===== src/rtl/neopixel_stream_decoder_pkg.sv =====
// Shared timing constants, pixel type and decoder state encoding for the
// NeoPixel stream decoder.
package neopixel_pkg;

  localparam int unsigned LATCH_CYCLES = 2500;
  localparam int unsigned T_MIN        = 8;
  localparam int unsigned T_SPLIT      = 27;
  localparam int unsigned T_MAX        = 50;

  localparam int unsigned WIDTH_W = 6;
  localparam int unsigned LOW_W   = 12;

  typedef struct packed {
    logic [7:0] g;
    logic [7:0] r;
    logic [7:0] b;
  } grb_t;

  typedef enum logic [1:0] {
    S_IDLE  = 2'd0,
    S_HIGH  = 2'd1,
    S_LOW   = 2'd2,
    S_DRAIN = 2'd3
  } dec_state_t;

  function automatic logic [LOW_W-1:0] low_sat_inc(input logic [LOW_W-1:0] v);
    logic [LOW_W-1:0] r;
    if (v == {LOW_W{1'b1}}) r = v;
    else                    r = v + LOW_W'(1);
    return r;
  endfunction

endpackage


===== src/rtl/neopixel_stream_decoder_if.sv =====
// Decoded pixel / frame status bundle; master drives it, slave consumes it.
interface neopixel_stream_decoder_if;
  logic       pixel_valid;
  logic [2:0] pixel_index;
  logic [7:0] green;
  logic [7:0] red;
  logic [7:0] blue;
  logic       frame_done;
  logic       frame_error;
  logic       busy;

  modport master (
    output pixel_valid, pixel_index, green, red, blue,
    output frame_done, frame_error, busy
  );

  modport slave (
    input pixel_valid, pixel_index, green, red, blue,
    input frame_done, frame_error, busy
  );
endinterface


===== src/rtl/neopixel_stream_decoder_pulse_width_meter.sv =====
// Synchronizes the raw serial line, detects its edges and measures how many
// cycles the current high pulse has lasted (saturating).
module pulse_width_meter
  import neopixel_pkg::*;
(
  input  logic               clock,
  input  logic               reset,
  input  logic               neo_data,
  output logic               level,
  output logic               rise,
  output logic               fall,
  output logic [WIDTH_W-1:0] width
);

  logic               sync1_q;
  logic               sync2_q;
  logic               prev_q;
  logic [WIDTH_W-1:0] width_q;
  logic [WIDTH_W-1:0] width_d;

  assign level = sync2_q;
  assign rise  = sync2_q & ~prev_q;
  assign fall  = ~sync2_q & prev_q;
  assign width = width_q;

  // On a falling edge width holds the number of high cycles just seen.
  always_comb begin
    width_d = width_q;
    if (rise) begin
      width_d = WIDTH_W'(1);
    end else if (sync2_q && (width_q != {WIDTH_W{1'b1}})) begin
      width_d = width_q + WIDTH_W'(1);
    end else begin
      width_d = width_q;
    end
  end

  always_ff @(posedge clock or posedge reset) begin
    if (reset) begin
      sync1_q <= 1'b0;
      sync2_q <= 1'b0;
      prev_q  <= 1'b0;
      width_q <= {WIDTH_W{1'b0}};
    end else begin
      sync1_q <= neo_data;
      sync2_q <= sync1_q;
      prev_q  <= sync2_q;
      width_q <= width_d;
    end
  end

endmodule


===== src/rtl/neopixel_stream_decoder.sv =====
// NeoPixel (WS2812-style) serial decoder: classifies high-pulse widths into
// bits, assembles 24-bit GRB pixels and reports frame completion / errors.
module neopixel_stream_decoder #(
  parameter int unsigned NUM_PIXELS   = 5,
  parameter int unsigned LATCH_CYCLES = neopixel_pkg::LATCH_CYCLES,
  parameter int unsigned T_MIN        = neopixel_pkg::T_MIN,
  parameter int unsigned T_SPLIT      = neopixel_pkg::T_SPLIT,
  parameter int unsigned T_MAX        = neopixel_pkg::T_MAX
) (
  input  logic                      clock,
  input  logic                      reset,
  input  logic                      neo_data,
  neopixel_stream_decoder_if.master px
);
  import neopixel_pkg::*;

  dec_state_t         state_q, state_d;
  logic [LOW_W-1:0]   low_q, low_d;
  logic [23:0]        shift_q, shift_d;
  logic [4:0]         bit_cnt_q, bit_cnt_d;
  logic [2:0]         pix_cnt_q, pix_cnt_d;
  logic               err_q, err_d;
  logic               pixel_valid_q, pixel_valid_d;
  logic [2:0]         pixel_index_q, pixel_index_d;
  grb_t               pixel_q, pixel_d;
  logic               frame_done_q, frame_done_d;
  logic               frame_error_q, frame_error_d;
  logic               busy_q, busy_d;

  logic               level_s, rise_s, fall_s;
  logic [WIDTH_W-1:0] width_s;
  logic               bit_ok_s, bit_val_s, frame_end_s;
  logic [23:0]        word_s;

  pulse_width_meter u_meter (
    .clock    (clock),
    .reset    (reset),
    .neo_data (neo_data),
    .level    (level_s),
    .rise     (rise_s),
    .fall     (fall_s),
    .width    (width_s)
  );

  // Next-state, bit assembly and frame bookkeeping.
  always_comb begin
    state_d       = state_q;
    low_d         = low_q;
    shift_d       = shift_q;
    bit_cnt_d     = bit_cnt_q;
    pix_cnt_d     = pix_cnt_q;
    err_d         = err_q;
    pixel_valid_d = 1'b0;
    pixel_index_d = pixel_index_q;
    pixel_d       = pixel_q;
    frame_done_d  = 1'b0;
    frame_error_d = 1'b0;
    bit_ok_s      = 1'b0;
    bit_val_s     = 1'b0;
    frame_end_s   = 1'b0;

    case (state_q)
      S_IDLE: begin
        if (rise_s) state_d = S_HIGH;
        else        state_d = S_IDLE;
      end
      S_HIGH: begin
        // Over-long pulses abandon the frame until the line has been quiet.
        if (width_s > WIDTH_W'(T_MAX)) begin
          state_d = S_DRAIN;
          err_d   = 1'b1;
          low_d   = {LOW_W{1'b0}};
        end else if (fall_s) begin
          state_d = S_LOW;
          low_d   = LOW_W'(1);
          if (width_s < WIDTH_W'(T_MIN)) begin
            err_d = 1'b1;
          end else begin
            bit_ok_s  = 1'b1;
            bit_val_s = (width_s >= WIDTH_W'(T_SPLIT));
          end
        end else begin
          state_d = S_HIGH;
        end
      end
      S_LOW: begin
        if (rise_s)                              state_d = S_HIGH;
        else if (low_q >= LOW_W'(LATCH_CYCLES))  frame_end_s = 1'b1;
        else                                     low_d = low_sat_inc(low_q);
      end
      S_DRAIN: begin
        if (level_s)                             low_d = {LOW_W{1'b0}};
        else if (low_q >= LOW_W'(LATCH_CYCLES))  frame_end_s = 1'b1;
        else                                     low_d = low_sat_inc(low_q);
      end
      default: state_d = S_IDLE;
    endcase

    word_s = {shift_q[22:0], bit_val_s};
    if (bit_ok_s) begin
      if (bit_cnt_q == 5'd23) begin
        bit_cnt_d = 5'd0;
        shift_d   = 24'd0;
        if (pix_cnt_q < 3'(NUM_PIXELS)) begin
          pixel_valid_d = 1'b1;
          pixel_index_d = pix_cnt_q;
          pixel_d       = grb_t'(word_s);
          pix_cnt_d     = pix_cnt_q + 3'd1;
        end else begin
          err_d = 1'b1;
        end
      end else begin
        bit_cnt_d = bit_cnt_q + 5'd1;
        shift_d   = word_s;
      end
    end else begin
      shift_d = shift_d;
    end

    if (frame_end_s) begin
      frame_done_d  = 1'b1;
      frame_error_d = err_q | (bit_cnt_q != 5'd0) | (pix_cnt_q != 3'(NUM_PIXELS));
      state_d       = S_IDLE;
      err_d         = 1'b0;
      bit_cnt_d     = 5'd0;
      pix_cnt_d     = 3'd0;
      shift_d       = 24'd0;
      low_d         = {LOW_W{1'b0}};
    end else begin
      frame_done_d = 1'b0;
    end

    busy_d = (state_d != S_IDLE);
  end

  always_ff @(posedge clock or posedge reset) begin
    if (reset) begin
      state_q       <= S_IDLE;
      low_q         <= {LOW_W{1'b0}};
      shift_q       <= 24'd0;
      bit_cnt_q     <= 5'd0;
      pix_cnt_q     <= 3'd0;
      err_q         <= 1'b0;
      pixel_valid_q <= 1'b0;
      pixel_index_q <= 3'd0;
      pixel_q       <= grb_t'(24'd0);
      frame_done_q  <= 1'b0;
      frame_error_q <= 1'b0;
      busy_q        <= 1'b0;
    end else begin
      state_q       <= state_d;
      low_q         <= low_d;
      shift_q       <= shift_d;
      bit_cnt_q     <= bit_cnt_d;
      pix_cnt_q     <= pix_cnt_d;
      err_q         <= err_d;
      pixel_valid_q <= pixel_valid_d;
      pixel_index_q <= pixel_index_d;
      pixel_q       <= pixel_d;
      frame_done_q  <= frame_done_d;
      frame_error_q <= frame_error_d;
      busy_q        <= busy_d;
    end
  end

  assign px.pixel_valid = pixel_valid_q;
  assign px.pixel_index = pixel_index_q;
  assign px.green       = pixel_q.g;
  assign px.red         = pixel_q.r;
  assign px.blue        = pixel_q.b;
  assign px.frame_done  = frame_done_q;
  assign px.frame_error = frame_error_q;
  assign px.busy        = busy_q;

endmodule


===== src/flat_wrapper.sv =====
// flat-port wrapper written by rule: the top's interface ports become plain ports
module neopixel_stream_decoder_flat import neopixel_pkg::*;
#(
  parameter int unsigned NUM_PIXELS   = 5,
  parameter int unsigned LATCH_CYCLES = neopixel_pkg::LATCH_CYCLES,
  parameter int unsigned T_MIN        = neopixel_pkg::T_MIN,
  parameter int unsigned T_SPLIT      = neopixel_pkg::T_SPLIT,
  parameter int unsigned T_MAX        = neopixel_pkg::T_MAX
)
  (clock, reset, neo_data, px_pixel_valid, px_pixel_index, px_green, px_red, px_blue, px_frame_done, px_frame_error, px_busy);
  neopixel_stream_decoder_if px_i ();
  input  logic clock;
  input  logic reset;
  input  logic neo_data;
  output wire logic [$bits(px_i.pixel_valid)-1:0] px_pixel_valid;
  output wire logic [$bits(px_i.pixel_index)-1:0] px_pixel_index;
  output wire logic [$bits(px_i.green)-1:0] px_green;
  output wire logic [$bits(px_i.red)-1:0] px_red;
  output wire logic [$bits(px_i.blue)-1:0] px_blue;
  output wire logic [$bits(px_i.frame_done)-1:0] px_frame_done;
  output wire logic [$bits(px_i.frame_error)-1:0] px_frame_error;
  output wire logic [$bits(px_i.busy)-1:0] px_busy;
  assign px_pixel_valid = px_i.pixel_valid;
  assign px_pixel_index = px_i.pixel_index;
  assign px_green = px_i.green;
  assign px_red = px_i.red;
  assign px_blue = px_i.blue;
  assign px_frame_done = px_i.frame_done;
  assign px_frame_error = px_i.frame_error;
  assign px_busy = px_i.busy;
  neopixel_stream_decoder #(.NUM_PIXELS(NUM_PIXELS), .LATCH_CYCLES(LATCH_CYCLES), .T_MIN(T_MIN), .T_SPLIT(T_SPLIT), .T_MAX(T_MAX)) u_core (.clock(clock), .reset(reset), .neo_data(neo_data), .px(px_i));
endmodule

===== config.mk =====
export PLATFORM = ihp-sg13g2
export DESIGN_NAME = neopixel_stream_decoder_flat
export DESIGN_NICKNAME = d
export VERILOG_FILES = /design/src/rtl/neopixel_stream_decoder_pkg.sv /design/src/rtl/neopixel_stream_decoder_if.sv /design/src/rtl/neopixel_stream_decoder_pulse_width_meter.sv /design/src/rtl/neopixel_stream_decoder.sv /design/src/flat_wrapper.sv
export SDC_FILE = /design/constraint.sdc
export NUM_CORES = 1
export LEC_CHECK = 0
export BUFFER_PORTS_ARGS = -buffer_cell sg13g2_buf_4
export CAP_MARGIN = 20
export CORE_UTILIZATION = 32
export CTS_BUF_LIST = sg13g2_buf_16
export DETAILED_ROUTE_END_ITERATION = 6
export PLACE_DENSITY = 0.57
export SLEW_MARGIN = 20
export SYNTH_ARGS = -nofsm -noshare
export SYNTH_HDL_FRONTEND = slang
export SYNTH_SLANG_ARGS = --single-unit
export TNS_END_PERCENT = 30

===== constraint.sdc =====
create_clock -name clock -period 2.7 [get_ports clock]
set_input_delay 0.81 -clock clock [delete_from_list [all_inputs] [get_ports clock]]
set_output_delay 0.81 -clock clock [all_outputs]
set_load 0.01 [all_outputs]

===== ihp-sg13g2_excerpts/config.mk =====
# Excerpt of ihp-sg13g2/config.mk
# The design's config.mk overrides what is set with ?=.
export DONT_USE_CELLS += \
sg13g2_lgcp_1 \
sg13g2_sighold \
sg13g2_slgcp_1 \
sg13g2_dfrbp_2
export CORE_MARGIN ?= 17.5
export PLACE_DENSITY ?= 0.65
export MIN_ROUTING_LAYER    ?= Metal2
export MAX_ROUTING_LAYER    ?= Metal5

===== ihp-sg13g2_excerpts/tech.lef =====
# Excerpt of ihp-sg13g2/lef/sg13g2_tech.lef
LAYER Metal1
  TYPE ROUTING ;
  DIRECTION HORIZONTAL ;
  PITCH 0.42 ;
  WIDTH 0.16 ;
END Metal1
LAYER Metal2
  TYPE ROUTING ;
  DIRECTION VERTICAL ;
  PITCH 0.48 ;
  WIDTH 0.20 ;
END Metal2
LAYER Metal3
  TYPE ROUTING ;
  DIRECTION HORIZONTAL ;
  PITCH 0.42 ;
  WIDTH 0.20 ;
END Metal3
LAYER Metal4
  TYPE ROUTING ;
  DIRECTION VERTICAL ;
  PITCH 0.48 ;
  WIDTH 0.20 ;
END Metal4
LAYER Metal5
  TYPE ROUTING ;
  DIRECTION HORIZONTAL ;
  PITCH 0.42 ;
  WIDTH 0.20 ;
END Metal5
# Excerpt of ihp-sg13g2/lef/sg13g2_stdcell.lef
SITE CoreSite
  CLASS CORE ;
  SIZE 0.48 BY 3.78 ;
END CoreSite

===== ihp-sg13g2_excerpts/setRC.tcl =====
# Excerpt of ihp-sg13g2/setRC.tcl
# Resistance in kohm and capacitance in pF, per um of wire. Final timing uses extracted values instead.
set_layer_rc -layer Metal2 -resistance 2.53519E-03 -capacitance 1.69121E-04
set_layer_rc -layer Metal3 -resistance 1.54329E-03 -capacitance 1.82832E-04
set_layer_rc -layer Metal4 -resistance 6.31424E-04 -capacitance 1.66454E-04
set_layer_rc -layer Metal5 -resistance 6.84051E-04 -capacitance 8.57431E-05
set_wire_rc -signal -resistance 2.07259E-03 -capacitance 1.73072E-04
set_wire_rc -clock -resistance 2.48603E-03 -capacitance 1.44812E-04

===== ihp-sg13g2_excerpts/cells.lib =====
/* An excerpt, not the whole library; the values are those that the flow read. Cells: for some kinds
   of gate, the type with the most total area after synthesis (run 1). Some cells of the worst setup
   path after synthesis (run 1) are included. Some of that path's arcs have their delay table, in
   full. Everything else is left out. */
/* ihp-sg13g2/lib/sg13g2_stdcell_typ_1p20V_25C.lib */
library (sg13g2_stdcell_typ_1p20V_25C) {
  delay_model : table_lookup;
  capacitive_load_unit (1,pf);
  leakage_power_unit : "1pW";
  time_unit : "1ns";
  voltage_unit : "1V";
  nom_temperature : 25;
  nom_voltage : 1.2;
  operating_conditions (sg13g2_stdcell_typ_1p20V_25C) {
    process : 1;
    temperature : 25;
    voltage : 1.2;
  }
  lu_table_template (TIMING_DELAY_7x7ds1) {
    variable_1 : input_net_transition;
    variable_2 : total_output_net_capacitance;
  }
  cell (sg13g2_a21oi_1) {
    area : 9.072;
    cell_leakage_power : 114.477;
    pin (Y) {
      direction : "output";
      function : "!((A1*A2)+B1)";
      max_capacitance : 0.3;
    }
    pin (A1) {
      direction : "input";
      capacitance : 0.00301392;
    }
    pin (A2) {
      direction : "input";
      capacitance : 0.00304949;
    }
    pin (B1) {
      direction : "input";
      capacitance : 0.00287829;
    }
  }
  cell (sg13g2_dfrbpq_1) {
    area : 48.9888;
    cell_leakage_power : 510.516;
    pin (Q) {
      direction : "output";
      function : "IQ";
      max_capacitance : 0.3;
      timing () {
        related_pin : "CLK";
        timing_sense : non_unate;
        timing_type : rising_edge;
        cell_rise (TIMING_DELAY_7x7ds1) {
          index_1 ("0.0186, 0.0966, 0.174, 0.3294, 0.6408, 1.263, 2.5074");
          index_2 ("0.001, 0.0234, 0.039, 0.0648, 0.108, 0.18, 0.3");
          values ( \
            "0.156312, 0.221556, 0.264872, 0.336742, 0.456284, 0.655461, 0.98727", \
            "0.193883, 0.259702, 0.303134, 0.374646, 0.494267, 0.693571, 1.02603", \
            "0.219552, 0.28525, 0.328671, 0.400172, 0.519756, 0.718981, 1.05283", \
            "0.258003, 0.323679, 0.367198, 0.438686, 0.558207, 0.75734, 1.0894", \
            "0.313349, 0.378983, 0.422406, 0.494019, 0.613563, 0.812697, 1.14462", \
            "0.389671, 0.455303, 0.498808, 0.570266, 0.689911, 0.889149, 1.22102", \
            "0.492522, 0.55849, 0.601935, 0.673454, 0.793027, 0.992345, 1.32417" \
          );
        }
      }
    }
    pin (CLK) {
      direction : "input";
      capacitance : 0.00276968;
    }
    pin (D) {
      direction : "input";
      capacitance : 0.00141962;
    }
    pin (RESET_B) {
      direction : "input";
      capacitance : 0.00508666;
    }
    ff (IQ,IQN) {
      clear : "RESET_B'";
      clocked_on : "CLK";
      next_state : "D";
    }
  }
  cell (sg13g2_mux2_1) {
    area : 18.144;
    cell_leakage_power : 246.339;
    pin (X) {
      direction : "output";
      function : "(!S*A0)+(S*A1)";
      max_capacitance : 0.3;
    }
    pin (A0) {
      direction : "input";
      capacitance : 0.00278055;
    }
    pin (A1) {
      direction : "input";
      capacitance : 0.00288461;
    }
    pin (S) {
      direction : "input";
      capacitance : 0.00505031;
    }
  }
  cell (sg13g2_nand3_1) {
    area : 9.072;
    pin (Y) {
      direction : "output";
      function : "!(A*B*C)";
      max_capacitance : 0.3;
      timing () {
        related_pin : "A";
        timing_sense : negative_unate;
        timing_type : combinational;
        cell_fall (TIMING_DELAY_7x7ds1) {
          index_1 ("0.0186, 0.0966, 0.174, 0.3294, 0.6408, 1.263, 2.5074");
          index_2 ("0.001, 0.0234, 0.039, 0.0648, 0.108, 0.18, 0.3");
          values ( \
            "0.0439296, 0.180243, 0.273306, 0.426913, 0.684112, 1.11264, 1.82685", \
            "0.0694206, 0.217081, 0.310674, 0.464647, 0.722055, 1.15111, 1.86538", \
            "0.0856332, 0.252329, 0.347774, 0.502035, 0.759518, 1.18809, 1.90242", \
            "0.108146, 0.311207, 0.416124, 0.575859, 0.834069, 1.2623, 1.97746", \
            "0.140848, 0.401689, 0.527262, 0.708536, 0.98259, 1.41476, 2.12781", \
            "0.187646, 0.531913, 0.692326, 0.915855, 1.23504, 1.70455, 2.43509", \
            "0.254861, 0.712685, 0.926169, 1.21319, 1.61689, 2.17871, 2.99382" \
          );
        }
      }
    }
    pin (A) {
      direction : "input";
      capacitance : 0.00287977;
    }
    pin (B) {
      direction : "input";
      capacitance : 0.00300949;
    }
    pin (C) {
      direction : "input";
      capacitance : 0.00297917;
    }
  }
}

# ---- Use of the excerpt's cells after synthesis (run 1)
# cell_type n area_um2
set synth_cell_usage {}
lappend synth_cell_usage {dfrbpq_1 86 4213.0}
lappend synth_cell_usage {mux2_1 23 417.3}
lappend synth_cell_usage {a21oi_1 40 362.9}
lappend synth_cell_usage {nand3_1 34 308.4}
lappend synth_cell_usage {{types not in the excerpt (26)} 203 2024.6}
lappend synth_cell_usage {{all cells} 386 7326.3}

# ---- Slew, load and delay along the worst setup path after synthesis (run 1)
# No wires, ideal clock.
dict set report synth_launch {
  path_type {register to register}
  launch_clk_at_ns 0.0000
}
# cell_type pins edge_in_out input_slew_ns fanout load_cap_pF cell_delay_ns out_arrival_ns
set synth_arcs {}
lappend synth_arcs {dfrbpq_1 {CLK -> Q} {rise -> rise} 0.0000 6 0.0205 0.2040 0.2040}
lappend synth_arcs {nand3_1 {A -> Y} {rise -> fall} 0.0919 6 0.0169 0.1724 0.3764}
lappend synth_arcs {or2_1 {A -> X} {fall -> fall} 0.1655 1 0.0036 0.1480 0.5244}
lappend synth_arcs {buf_4 {A -> X} {fall -> fall} 0.0321 7 0.0212 0.0830 0.6074}
lappend synth_arcs {or4_1 {C -> X} {fall -> fall} 0.0315 1 0.0084 0.1992 0.8066}
lappend synth_arcs {buf_8 {A -> X} {fall -> fall} 0.0596 8 0.0636 0.1048 0.9114}
lappend synth_arcs {buf_16 {A -> X} {fall -> fall} 0.0401 10 0.0500 0.0821 0.9936}
lappend synth_arcs {mux2_1 {S -> X} {fall -> rise} 0.0260 1 0.0014 0.1200 1.1135}
dict set report synth_path_end {
  t_arrival_ns 1.1135
  required_time_ns 2.5818
  setup_slack_ns 1.4683
}

==> impl_metrics.yaml, run 1 <==
placement:
  place_ws_ns: 1.04
  dpl.hpwl_um: 8960
  io_buffers: 33
  placed_area_um2: 7820
  gp_congestion: 0.447
  dpl.cell_count: 437
yosys:
  synth_comb_area_leader: "simple AND/OR/NAND/NOR gates"
  ys_top_cells_by_count: "dfrbpq_1 (86), a21oi_1 (40), nand2_1 (39), nand3_1 (34), a21o_1 (25)"
  syn_area_um2: 7330
  synth_cell_types: 30
  syn-mean-instance-area_um2: 19.0
  synthSimpleGateAreaFrac_pct: 17.9
  synth.most_common_cell: "dfrbpq_1"
  synth_area_leaders: "dfrbpq_1 (58%), mux2_1 (5.7%), a21oi_1 (5.0%)"
  muxShareOfSynthArea_pct: 5.70
  synth_top_cell_area_share_pct: 57.5
  ys_warn_count: 1
  synth_seq_area_share_pct: 57.5
  synth_compound_area_share_pct: 13.0
  yosys_most_used_dff: "dfrbpq_1"
  synth_area_leader_cell: "dfrbpq_1"
  mappedNetlistNets: 389
  synth_xor_area_share_pct: 0.396
  syn_inst: 386
  synth_seq_cells: 86
floorplanning:
  die_area_um2: 34700
  die_h_um: 186
  tapCellCount: 0
  initial_utilization_pct: 33.0
  die_w_um: 186
  rows: 39
  core-area_um2: 22200
  pin_count: 34
cells_and_area:
  stdcell_count: 464
  drive_above_1_share_pct: 11.2
  diodes: 0
  synthToLayoutAreaGrowth_pct: 18.1
  nets: 459
  final_area_um2: 8650
route:
  wirelength_um: 11900
  drtIter0Drc: 176
  drt_first_pass_iters: 4
  wire_per_inst_um: 25.6
  vias_per_cell: 6.50
  vias: 3018
  drtAntennaViolNets: 0
  drc: 0
power:
  pwr-share-seq_pct: 55.1
  switching_share_pct: 16.5
  p_leak_nw: 906
  ir_drop_mv: 11.2
  power.density_nw_per_um2: 388
  p_int_w: 0.00280
  p_clk_share_pct: 39.4
  switchingPower_w: 0.000553
  power_frac_comb_pct: 5.5
worst_setup_path:
  worst_ep_arrival_time_ns: 1.76
  cp.required_ns: 2.79
  cp_cell_sequence: "buf_1, nand3b_1, nand2b_1, nand3b_1, buf_1, buf_1, nand2_1, a21oi_1"
  endpoint_kind: "flop"
  cp_max_fo: 8
  startpoint_type: "flop"
  cp_common_cell: "buf_1"
  rr_worst_depth: 8
  cp_slowest_cell: "nand3b_1"
  slowest_delay_ns: 0.30
  r2r_end: "u_core.shift_q[18]$_DFFE_PP0P_"
  r2r_setup_slack_ns: 1.02
  rr_startpoint: "u_core.u_meter.prev_q$_DFF_PP0_"
  crit_start: "u_core.u_meter.prev_q$_DFF_PP0_"
  path_class: "flop to flop"
timing:
  final.setup.tns_ns: 0
  holdWs_ns: 0.192
  fin_crit_sh_pct: 62.2
  hold_viol: 0
  fin_skew_ns: 0.0123
  drv_fanout: 1
  slew_viol_final: 0
  rsz0062_at_grt: "false"
  slew_headroom_pct: 89.1
  clock.fmax_mhz: 596
  tightest_slew_ns: 0.273
  setup_ws_ns: 1.02
  setup_violations: 0
  period_needed_ns: 1.68
clock_tree:
  cts.clk_slew.worst_paths_ns: 0.03
  postCtsHoldBufs: 0
  post-cts-setup-buffer-count: 0
  clock_path_buffers: 2
  clock-sinks: 86
  clock-root-buffer: "buf_16"
  post_cts_resized: 0
  cts.htree.levels: 4
  cts_buffers: 17
  worstSkewPairLatency_ns: 0.22
  cts_tree: "done"
grt:
  grt_pass1_wl_um: 19900
  grt.metal3_usage_pct: 7.90
  metal4_usage_pct: 0.220
  grt_overflow: 0
  grt_max_degree: 17
  grt_use_metal2_pct: 12.0
  grt_antenna_before_repair: 0
  grt_pass1_vias: 3205
  globalRouteTotalUtil_pct: 4.93
  busiest_layer: "Metal2"
outcome:
  status: "finished with violations"
  violations: "max-fanout violations"
hold_path:
  hold_depth: 0
  min_from: "u_core.u_meter.sync1_q$_DFF_PP0_"
  hold_path_class: "flop to flop"
  min_to: "u_core.u_meter.level$_DFF_PP0_"
job:
  cap_violations: 0
==> registers in the layout (all words and copies together), names as in the netlist, 5 cells and up <==
register,cells
u_core.u_meter.width,6
u_core.px.green,8
u_core.px.blue,8
u_core.shift_q,23
u_core.px.red,8
u_core.bit_cnt_q,5
u_core.low_q,12
==> layer usage <==
| layer | wire length [µm] | up-vias |
|---|---|---|
| Metal1 | - | 1607 |
| Metal2 | 6290 | 1362 |
| Metal3 | 5230 | 49 |
| Metal5 | 0 | - |
| Metal4 | 346 | 0 |
==> through the flow <==
step	utilization, %	power, W
5_1_grt	38.9	0.00346
3_3_place_gp	35.2	0.00204
6_report	38.9	0.00336
4_1_cts	38.9	0.00338
3_5_place_dp	35.2	0.00205
2_1_floorplan	-	0.00200
==> worst max-delay path, delay by kind of cell, from the launching register on <==
kind	cells	cell delay [ns]
AOI/OAI and AO/OA	1	0.06
buffers and inverters	3	0.52
DFF	1	0.23
and+or+nand+nor	4	0.73
==> kinds of logic after synthesis <==
family | Yosys count
AND/OR/NAND/NOR | 139
buffers and inverters | 45
flip-flops | 86
multiplexers | 23
XOR/XNOR | 2
AO/OA/AOI/OAI | 91
==> how the worst max path moves through the flow <==
stage                                       to  slack [ns]  cells past startpoint
2_1_floorplan  u_core.bit_cnt_q[0]$_DFFE_PP0P_        0.19                      1
3_3_place_gp       u_core.low_q[6]$_DFFE_PP0P_        1.08                      4
3_5_place_dp    u_core.px.green[2]$_DFFE_PP0P_        1.04                      6
4_1_cts         u_core.shift_q[18]$_DFFE_PP0P_        1.04                      8
5_1_grt         u_core.px.green[3]$_DFFE_PP0P_        0.88                      6
6_report        u_core.shift_q[18]$_DFFE_PP0P_        1.02                      8
==> placed cells by master (no fill, tap or decap) <==
cell	instances
a21o_1	25
a21oi_1	40
a221oi_1	4
a22oi_1	7
and2_1	3
and3_1	3
and4_1	4
buf_1	43
buf_16	17
buf_4	33
dfrbpq_1	86
inv_1	30
mux2_1	23
nand2_1	39
nand2b_1	5
nand3_1	34
nand3b_1	4
nand4_1	9
nor2_1	10
nor3_1	3
nor3_2	1
nor4_1	13
nor4_2	1
o21ai_1	15
or2_1	3
or3_1	2
or4_1	5
xnor2_1	2
==> power by group through the flow <==
stage / sequential (W) / combinational [W] / clock [W]
2_1_floorplan: 0.00185 / 0.000146 / 0
3_3_place_gp: 0.00186 / 0.000185 / 0
3_5_place_dp: 0.00186 / 0.000187 / 0
4_1_cts: 0.00185 / 0.000188 / 0.00135
5_1_grt: 0.00185 / 0.000214 / 0.00139
6_report: 0.00185 / 0.000186 / 0.00132
==> area by class of cell <==
type	instances	area, µm²
Clock buffer	17	771
Clock inverter	10	54.4
Inverter	20	109
Timing Repair Buffer	76	791
Multi-Input combinational cell	255	2710
Fill cell	1353	13600
Sequential cell	86	4210
No activity file was read; power rests on OpenSTA's default activity.
==> run 2: changes to the inputs <==
--- a/config.mk
+++ b/config.mk
@@ -5,6 +5,7 @@
 export SDC_FILE = /design/constraint.sdc
 export NUM_CORES = 1
 export LEC_CHECK = 0
+export ABC_AREA = 1
 export BUFFER_PORTS_ARGS = -buffer_cell sg13g2_buf_4
 export CAP_MARGIN = 20
 export CORE_UTILIZATION = 32
==> constraint.sdc (replaced) <==
create_clock -name clock -period 1.6 [get_ports clock]
set_input_delay 0.48 -clock clock [delete_from_list [all_inputs] [get_ports clock]]
set_output_delay 0.48 -clock clock [all_outputs]
set_load 0.01 [all_outputs]
==> run 2 against run 1 <==
  * The run still ends with max-fanout violations unresolved
  * First-iteration DRC count shrank 18%
  * Synthesized cell count rose by 10%
  * Die area is 1.1% lower
  * Routed wire length down 5.0%
  * Clock-buffer cell count is the same
  * Combinational power increased by 83%
  * Clock power grew 68%
==> impl_metrics.yaml, run 2 <==
timing:
  fin_crit_sh_pct: 87.8
  hold_viol: 0
  final.setup.tns_ns: 0
  drv_fanout: 1
  holdWs_ns: 0.191
  rsz0062_at_grt: "false"
  slew_viol_final: 0
  setup_violations: 0
  slew_headroom_pct: 89.5
  clock.fmax_mhz: 712
  fin_skew_ns: 0.00561
  tightest_slew_ns: 0.262
  period_needed_ns: 1.41
grt:
  grt_use_metal2_pct: 11.5
  grt_max_degree: 17
  globalRouteTotalUtil_pct: 4.80
  grt_antenna_before_repair: 0
  busiest_layer: "Metal2"
  grt_pass1_vias: 3141
  metal4_usage_pct: 0.0131
  grt_pass1_wl_um: 18900
  grt.metal3_usage_pct: 8.03
  grt_overflow: 0
hold_path:
  hold_path_class: "flop to flop"
  min_from: "u_core.u_meter.sync1_q$_DFF_PP0_"
  hold_depth: 0
  min_to: "u_core.u_meter.level$_DFF_PP0_"
worst_setup_path:
  cp_cell_sequence: "inv_2, nor2_1, nand4_1, buf_1, inv_2, buf_1, nand4_1, o21ai_1"
  cp_max_fo: 8
  r2r_setup_slack_ns: 0.19
  slowest_delay_ns: 0.21
  cp_slowest_cell: "dfrbpq_1"
  endpoint_kind: "flop"
  critPathBufInv: 4
  rr_worst_depth: 8
  path_class: "flop to flop"
  cp.required_ns: 1.68
  worst_ep_arrival_time_ns: 1.48
  startpoint_type: "flop"
  rr_startpoint: "u_core.u_meter.prev_q$_DFF_PP0_"
  r2r_end: "u_core.shift_q[6]$_DFFE_PP0P_"
  crit_family: "buffers and inverters"
route:
  route.metal4.wl_um: 70
  drc: 0
  drt_first_pass_iters: 4
  drtAntennaViolNets: 0
  wl_metal3_um: 5290
  drtIter0Drc: 144
  wl_metal2_um: 5920
  wire_per_inst_um: 22.1
  vias: 2983
  vias_per_cell: 5.85
  wirelength_um: 11300
cells_and_area:
  fillers: 1398
  reg_top3: "u_core.shift_q x23, u_core.low_q x12"
  register_area_um2: 4210
  drive_above_1_share_pct: 20.6
  nets: 505
  mostFrequentLayoutCells: "dfrbpq_1 (86), inv_1 (60), nand2_1 (51), nor2_1 (49), o21ai_1 (37)"
  stdcell_count: 510
  synthToLayoutAreaGrowth_pct: 19.4
  final_common_cell: "dfrbpq_1"
  utilization_pct: 39.1
  multiInputGateArea_um2: 2450
  largest_reg_flops: 23
  regMostFlops: "u_core.shift_q"
  final_area_um2: 8640
  diodes: 0
power:
  power_frac_comb_pct: 6.0
  p_clk_share_pct: 39.1
  switchingPower_w: 0.000952
  ir_drop_mv: 13.4
  switching_share_pct: 16.7
  p_int_w: 0.00473
  pwr-share-seq_pct: 54.9
  p_leak_nw: 889
  power.density_nw_per_um2: 658
placement:
  dpl.cell_count: 483
  dpl.hpwl_um: 8520
  placed_area_um2: 7810
  io_buffers: 33
  gp_congestion: 0.472
floorplanning:
  pin_count: 34
  die_w_um: 185
  rows: 39
  die_h_um: 185
  initial_utilization_pct: 32.7
  core-area_um2: 22100
  tapCellCount: 0
  die_area_um2: 34300
yosys:
  syn_area_um2: 7230
  ys_warn_count: 1
  synth_seq_area_share_pct: 58.3
  synth_area_leader_cell: "dfrbpq_1"
  synth_cell_types: 24
  ys_top_cells_by_count: "dfrbpq_1 (86), inv_1 (51), nand2_1 (51), nor2_1 (49), o21ai_1 (37)"
  syn_inst: 426
  mappedNetlistNets: 429
  synth_seq_cells: 86
  yosys_most_used_dff: "dfrbpq_1"
  synth_top_cell_area_share_pct: 58.3
  synth_area_leaders: "dfrbpq_1 (58%), nand2_1 (5.1%), nor2_1 (4.9%)"
  syn-mean-instance-area_um2: 17.0
  synth.most_common_cell: "dfrbpq_1"
clock_tree:
  post-cts-setup-buffer-count: 0
  cts_buffers: 17
  worstSkewPairLatency_ns: 0.21
  cts.clk_slew.worst_paths_ns: 0.02
  clock_path_buffers: 2
  postCtsHoldBufs: 0
  post_cts_resized: 0
  clock-sinks: 86
  clock-root-buffer: "buf_16"
  cts.htree.levels: 4
  cts_tree: "done"
job:
  cap_violations: 0
outcome:
  violations: "max-fanout violations"
  status: "finished with violations"
## run 2: cell count changes in the layout (fill, tap and decap cells not counted), moves of 22 or more
cell / change
mux2_1: -23
nor2_1: +39
inv_1: +30
a21o_1: -25
nand3_1: -22
o21ai_1: +22
## run 2: worst max-delay path by stage
stage / endpoint / depth (start not counted) / startpoint
final: u_core.shift_q[6]$_DFFE_PP0P_ / 8 / u_core.u_meter.prev_q$_DFF_PP0_
after global routing: u_core.shift_q[9]$_DFFE_PP0P_ / 7 / u_core.u_meter.level$_DFF_PP0_
after CTS: u_core.shift_q[9]$_DFFE_PP0P_ / 8 / u_core.u_meter.prev_q$_DFF_PP0_
after detailed placement: u_core.shift_q[9]$_DFFE_PP0P_ / 8 / u_core.u_meter.prev_q$_DFF_PP0_
after global placement: u_core.shift_q[21]$_DFFE_PP0P_ / 9 / u_core.low_q[7]$_DFFE_PP0P_
after floorplan: u_core.bit_cnt_q[0]$_DFFE_PP0P_ / 1 / reset
## run 2: layer usage
metal / part of all wire (%) / vias up
Metal1: - / 1637
Metal5: 0 / -
Metal2: 52 / 1328
Metal3: 47 / 18
Metal4: 0.62 / 0
## run 2: power groups by stage
stage / Sequential, W / Combinational (W) / Clock, W
CTS: 0.00312 / 0.000343 / 0.00226
detailed placement: 0.00315 / 0.000342 / 0
global route: 0.00313 / 0.000394 / 0.00235
floorplan: 0.00313 / 0.000261 / 0
finish: 0.00312 / 0.000340 / 0.00222
global placement: 0.00314 / 0.000335 / 0
## run 2: metrics by stage
step | total power, W | setup slack (ns)
floorplan | 0.00339 | 0.162
global placement | 0.00348 | 0.206
detailed placement | 0.00349 | 0.206
CTS | 0.00573 | 0.193
global route | 0.00588 | 0.0235
finish | 0.00569 | 0.195
## run 2: layout make-up
type	count	area share (%)
Clock buffer	17	8.93
Timing Repair Buffer	75	9.62
Sequential cell	86	48.8
Multi-Input combinational cell	266	28.4
Clock inverter	10	0.630
Inverter	56	3.66
## run 2: cells by family (layout without fill, tap and decap cells)
| kind of cell | Yosys count | after routing | synth area share [%] |
|---|---|---|---|
| compound gates | 78 | 78 | 11.2 |
| xor+xnor | 3 | 3 | 0.602 |
| buf+inv | 74 | 158 | 7.83 |
| flops | 86 | 86 | 58.3 |
| simple gates | 185 | 185 | 22.1 |
==> run 3: changes to the inputs <==
--- a/config.mk
+++ b/config.mk
@@ -8,10 +8,11 @@
 export ABC_AREA = 1
 export BUFFER_PORTS_ARGS = -buffer_cell sg13g2_buf_4
 export CAP_MARGIN = 20
-export CORE_UTILIZATION = 32
+export CORE_UTILIZATION = 59
 export CTS_BUF_LIST = sg13g2_buf_16
 export DETAILED_ROUTE_END_ITERATION = 6
-export PLACE_DENSITY = 0.57
+export PLACE_DENSITY = 0.9
+export RECOVER_POWER = 50
 export SLEW_MARGIN = 20
 export SYNTH_ARGS = -nofsm -noshare
 export SYNTH_HDL_FRONTEND = slang
==> run 3 against run 2 <==
  * Highest routed layer is now Metal5
  * Global-route usage grew 3.6 points
  * Largest power group unchanged
  * Register-to-register slack lost 0.02 ns
  * The flow still finishes with violations (max-fanout violations)
  * Worst hold slack gained 0.0051 ns
  * Routed wire length grew 8.2%
  * Combinational power grew 8.2%
==> impl_metrics.yaml, run 3 (synthesis gave the netlist of run 2 again) <==
route:
  vias: 3286
  drtIter0Drc: 262
  vias_per_cell: 6.36
  drt_first_pass_iters: 4
  wirelength_um: 12200
  drc: 0
  drtAntennaViolNets: 0
  wire_per_inst_um: 23.6
grt:
  grt_pass1_vias: 3193
  grt_antenna_before_repair: 0
  globalRouteTotalUtil_pct: 8.38
  grt_pass1_wl_um: 20300
  grt_max_degree: 17
  grt_overflow: 0
cells_and_area:
  regMostFlops: "u_core.shift_q"
  fillers: 471
  nets: 512
  mostFrequentLayoutCells: "dfrbpq_1 (86), inv_1 (61), nand2_1 (51), nor2_1 (50), buf_1 (49)"
  reg_top3: "u_core.shift_q x23, u_core.low_q x12"
  utilization_pct: 73.8
  largest_reg_flops: 23
  final_common_cell: "dfrbpq_1"
  synthToLayoutAreaGrowth_pct: 19.2
  drive_above_1_share_pct: 16.8
  diodes: 0
placement:
  dpl.hpwl_um: 8370
  place_ws_ns: 0.227
  io_buffers: 33
  gp_congestion: 0.491
clock_tree:
  clock_path_buffers: 2
  cts.clk_slew.worst_paths_ns: 0.03
  clock-root-buffer: "buf_16"
  cts_tree: "done"
  worstSkewPairLatency_ns: 0.22
  clock-sinks: 86
  post_cts_resized: 0
  cts_buffers: 17
  cts.htree.levels: 4
timing:
  fin_skew_ns: 0.00836
  tightest_slew_ns: 0.242
  rsz0062_at_grt: "false"
  slew_viol_final: 0
  period_needed_ns: 1.42
  fin_crit_sh_pct: 88.9
  hold_viol: 0
  setup_ws_ns: 0.178
  clock.fmax_mhz: 703
  setup_violations: 0
  final.setup.tns_ns: 0
  drv_fanout: 1
  slew_headroom_pct: 90.4
job:
  cap_violations: 0
floorplanning:
  tapCellCount: 0
  die_h_um: 146
  rows: 28
  pin_count: 34
  initial_utilization_pct: 61.9
  die_area_um2: 21200
  core-area_um2: 11700
  die_w_um: 146
power:
  ir_drop_mv: 12.3
  p_leak_nw: 259
  power.density_nw_per_um2: 663
worst_setup_path:
  worst_ep_arrival_time_ns: 1.51
  crit_start: "u_core.bit_cnt_q[1]$_DFFE_PP0P_"
  path_class: "flop to flop"
  rr_startpoint: "u_core.bit_cnt_q[1]$_DFFE_PP0P_"
  endpoint_kind: "flop"
  startpoint_type: "flop"
  cp.required_ns: 1.69
  cp_max_fo: 8
hold_path:
  hold_path_class: "flop to flop"
  min_from: "u_core.u_meter.sync1_q$_DFF_PP0_"
outcome:
  status: "finished with violations"
  violations: "max-fanout violations"
run 3: per-layer routing:
metal   routed length (µm)  part of all wire [%]  up-vias  track usage (%)
Metal1                   -                     -     1637                -
Metal2                6620                    54     1531             23.4
Metal3                4940                    40      115             11.5
Metal4                 612                   5.0        3            0.216
Metal5                  32                  0.26        -                0
run 3: through the flow:
step	std cells	total power (W)	hold WS, ns	cell area, µm²
floorplan	426	0.00339	0.184	7230
global placement	489	0.00347	0.191	7830
detailed placement	489	0.00348	0.190	7830
CTS	516	0.00573	0.197	8650
global route	517	0.00589	0.196	8620
finish	517	0.00572	0.196	8620
run 3: worst max-delay path, stage by stage (launching register included):
cell and delay, ns:
dfrbpq_1 0.22, nand2_2 0.07, nor2b_2 0.08, inv_1 0.07, nor2_2 0.09, nand2_2 0.13, nor3_2 0.12, buf_2 0.13
buf_1 0.22, nor2_1 0.09, a21oi_2 0.07
run 3: what timing repair did:
item	4_1_cts	5_1_grt
hold buffers	0	0
setup buffers	0	1
endpoints found under the setup margin	0	2
run 3: final timing paths:
check,to,slack (ns),cells past startpoint
max,u_core.px.red[6]$_DFFE_PP0P_,0.18,10
min,u_core.u_meter.level$_DFF_PP0_,0.20,0
max reg2reg,u_core.px.red[6]$_DFFE_PP0P_,0.18,10
min reg2reg,u_core.u_meter.level$_DFF_PP0_,0.20,0
max in group asynchronous,u_core.px.red[1]$_DFFE_PP0P_,0.33,4
min in group asynchronous,u_core.low_q[8]$_DFFE_PP0P_,0.74,2
run 3: layout make-up:
class / count / area [µm²] / share of cell area [%]
Clock buffer: 17 / 771 / 8.95
Clock inverter: 10 / 54.4 / 0.632
Inverter: 56 / 314 / 3.64
Multi-Input combinational cell: 266 / 2450 / 28.4
Sequential cell: 86 / 4210 / 48.9
Timing Repair Buffer: 82 / 818 / 9.49
run 3: where the power goes:
part / total [W] / internal (W) / switching (W)
Sequential: 0.00312 / 0.00306 / 0.0000625
Clock: 0.00222 / 0.00155 / 0.000675
Combinational: 0.000368 / 0.000122 / 0.000247
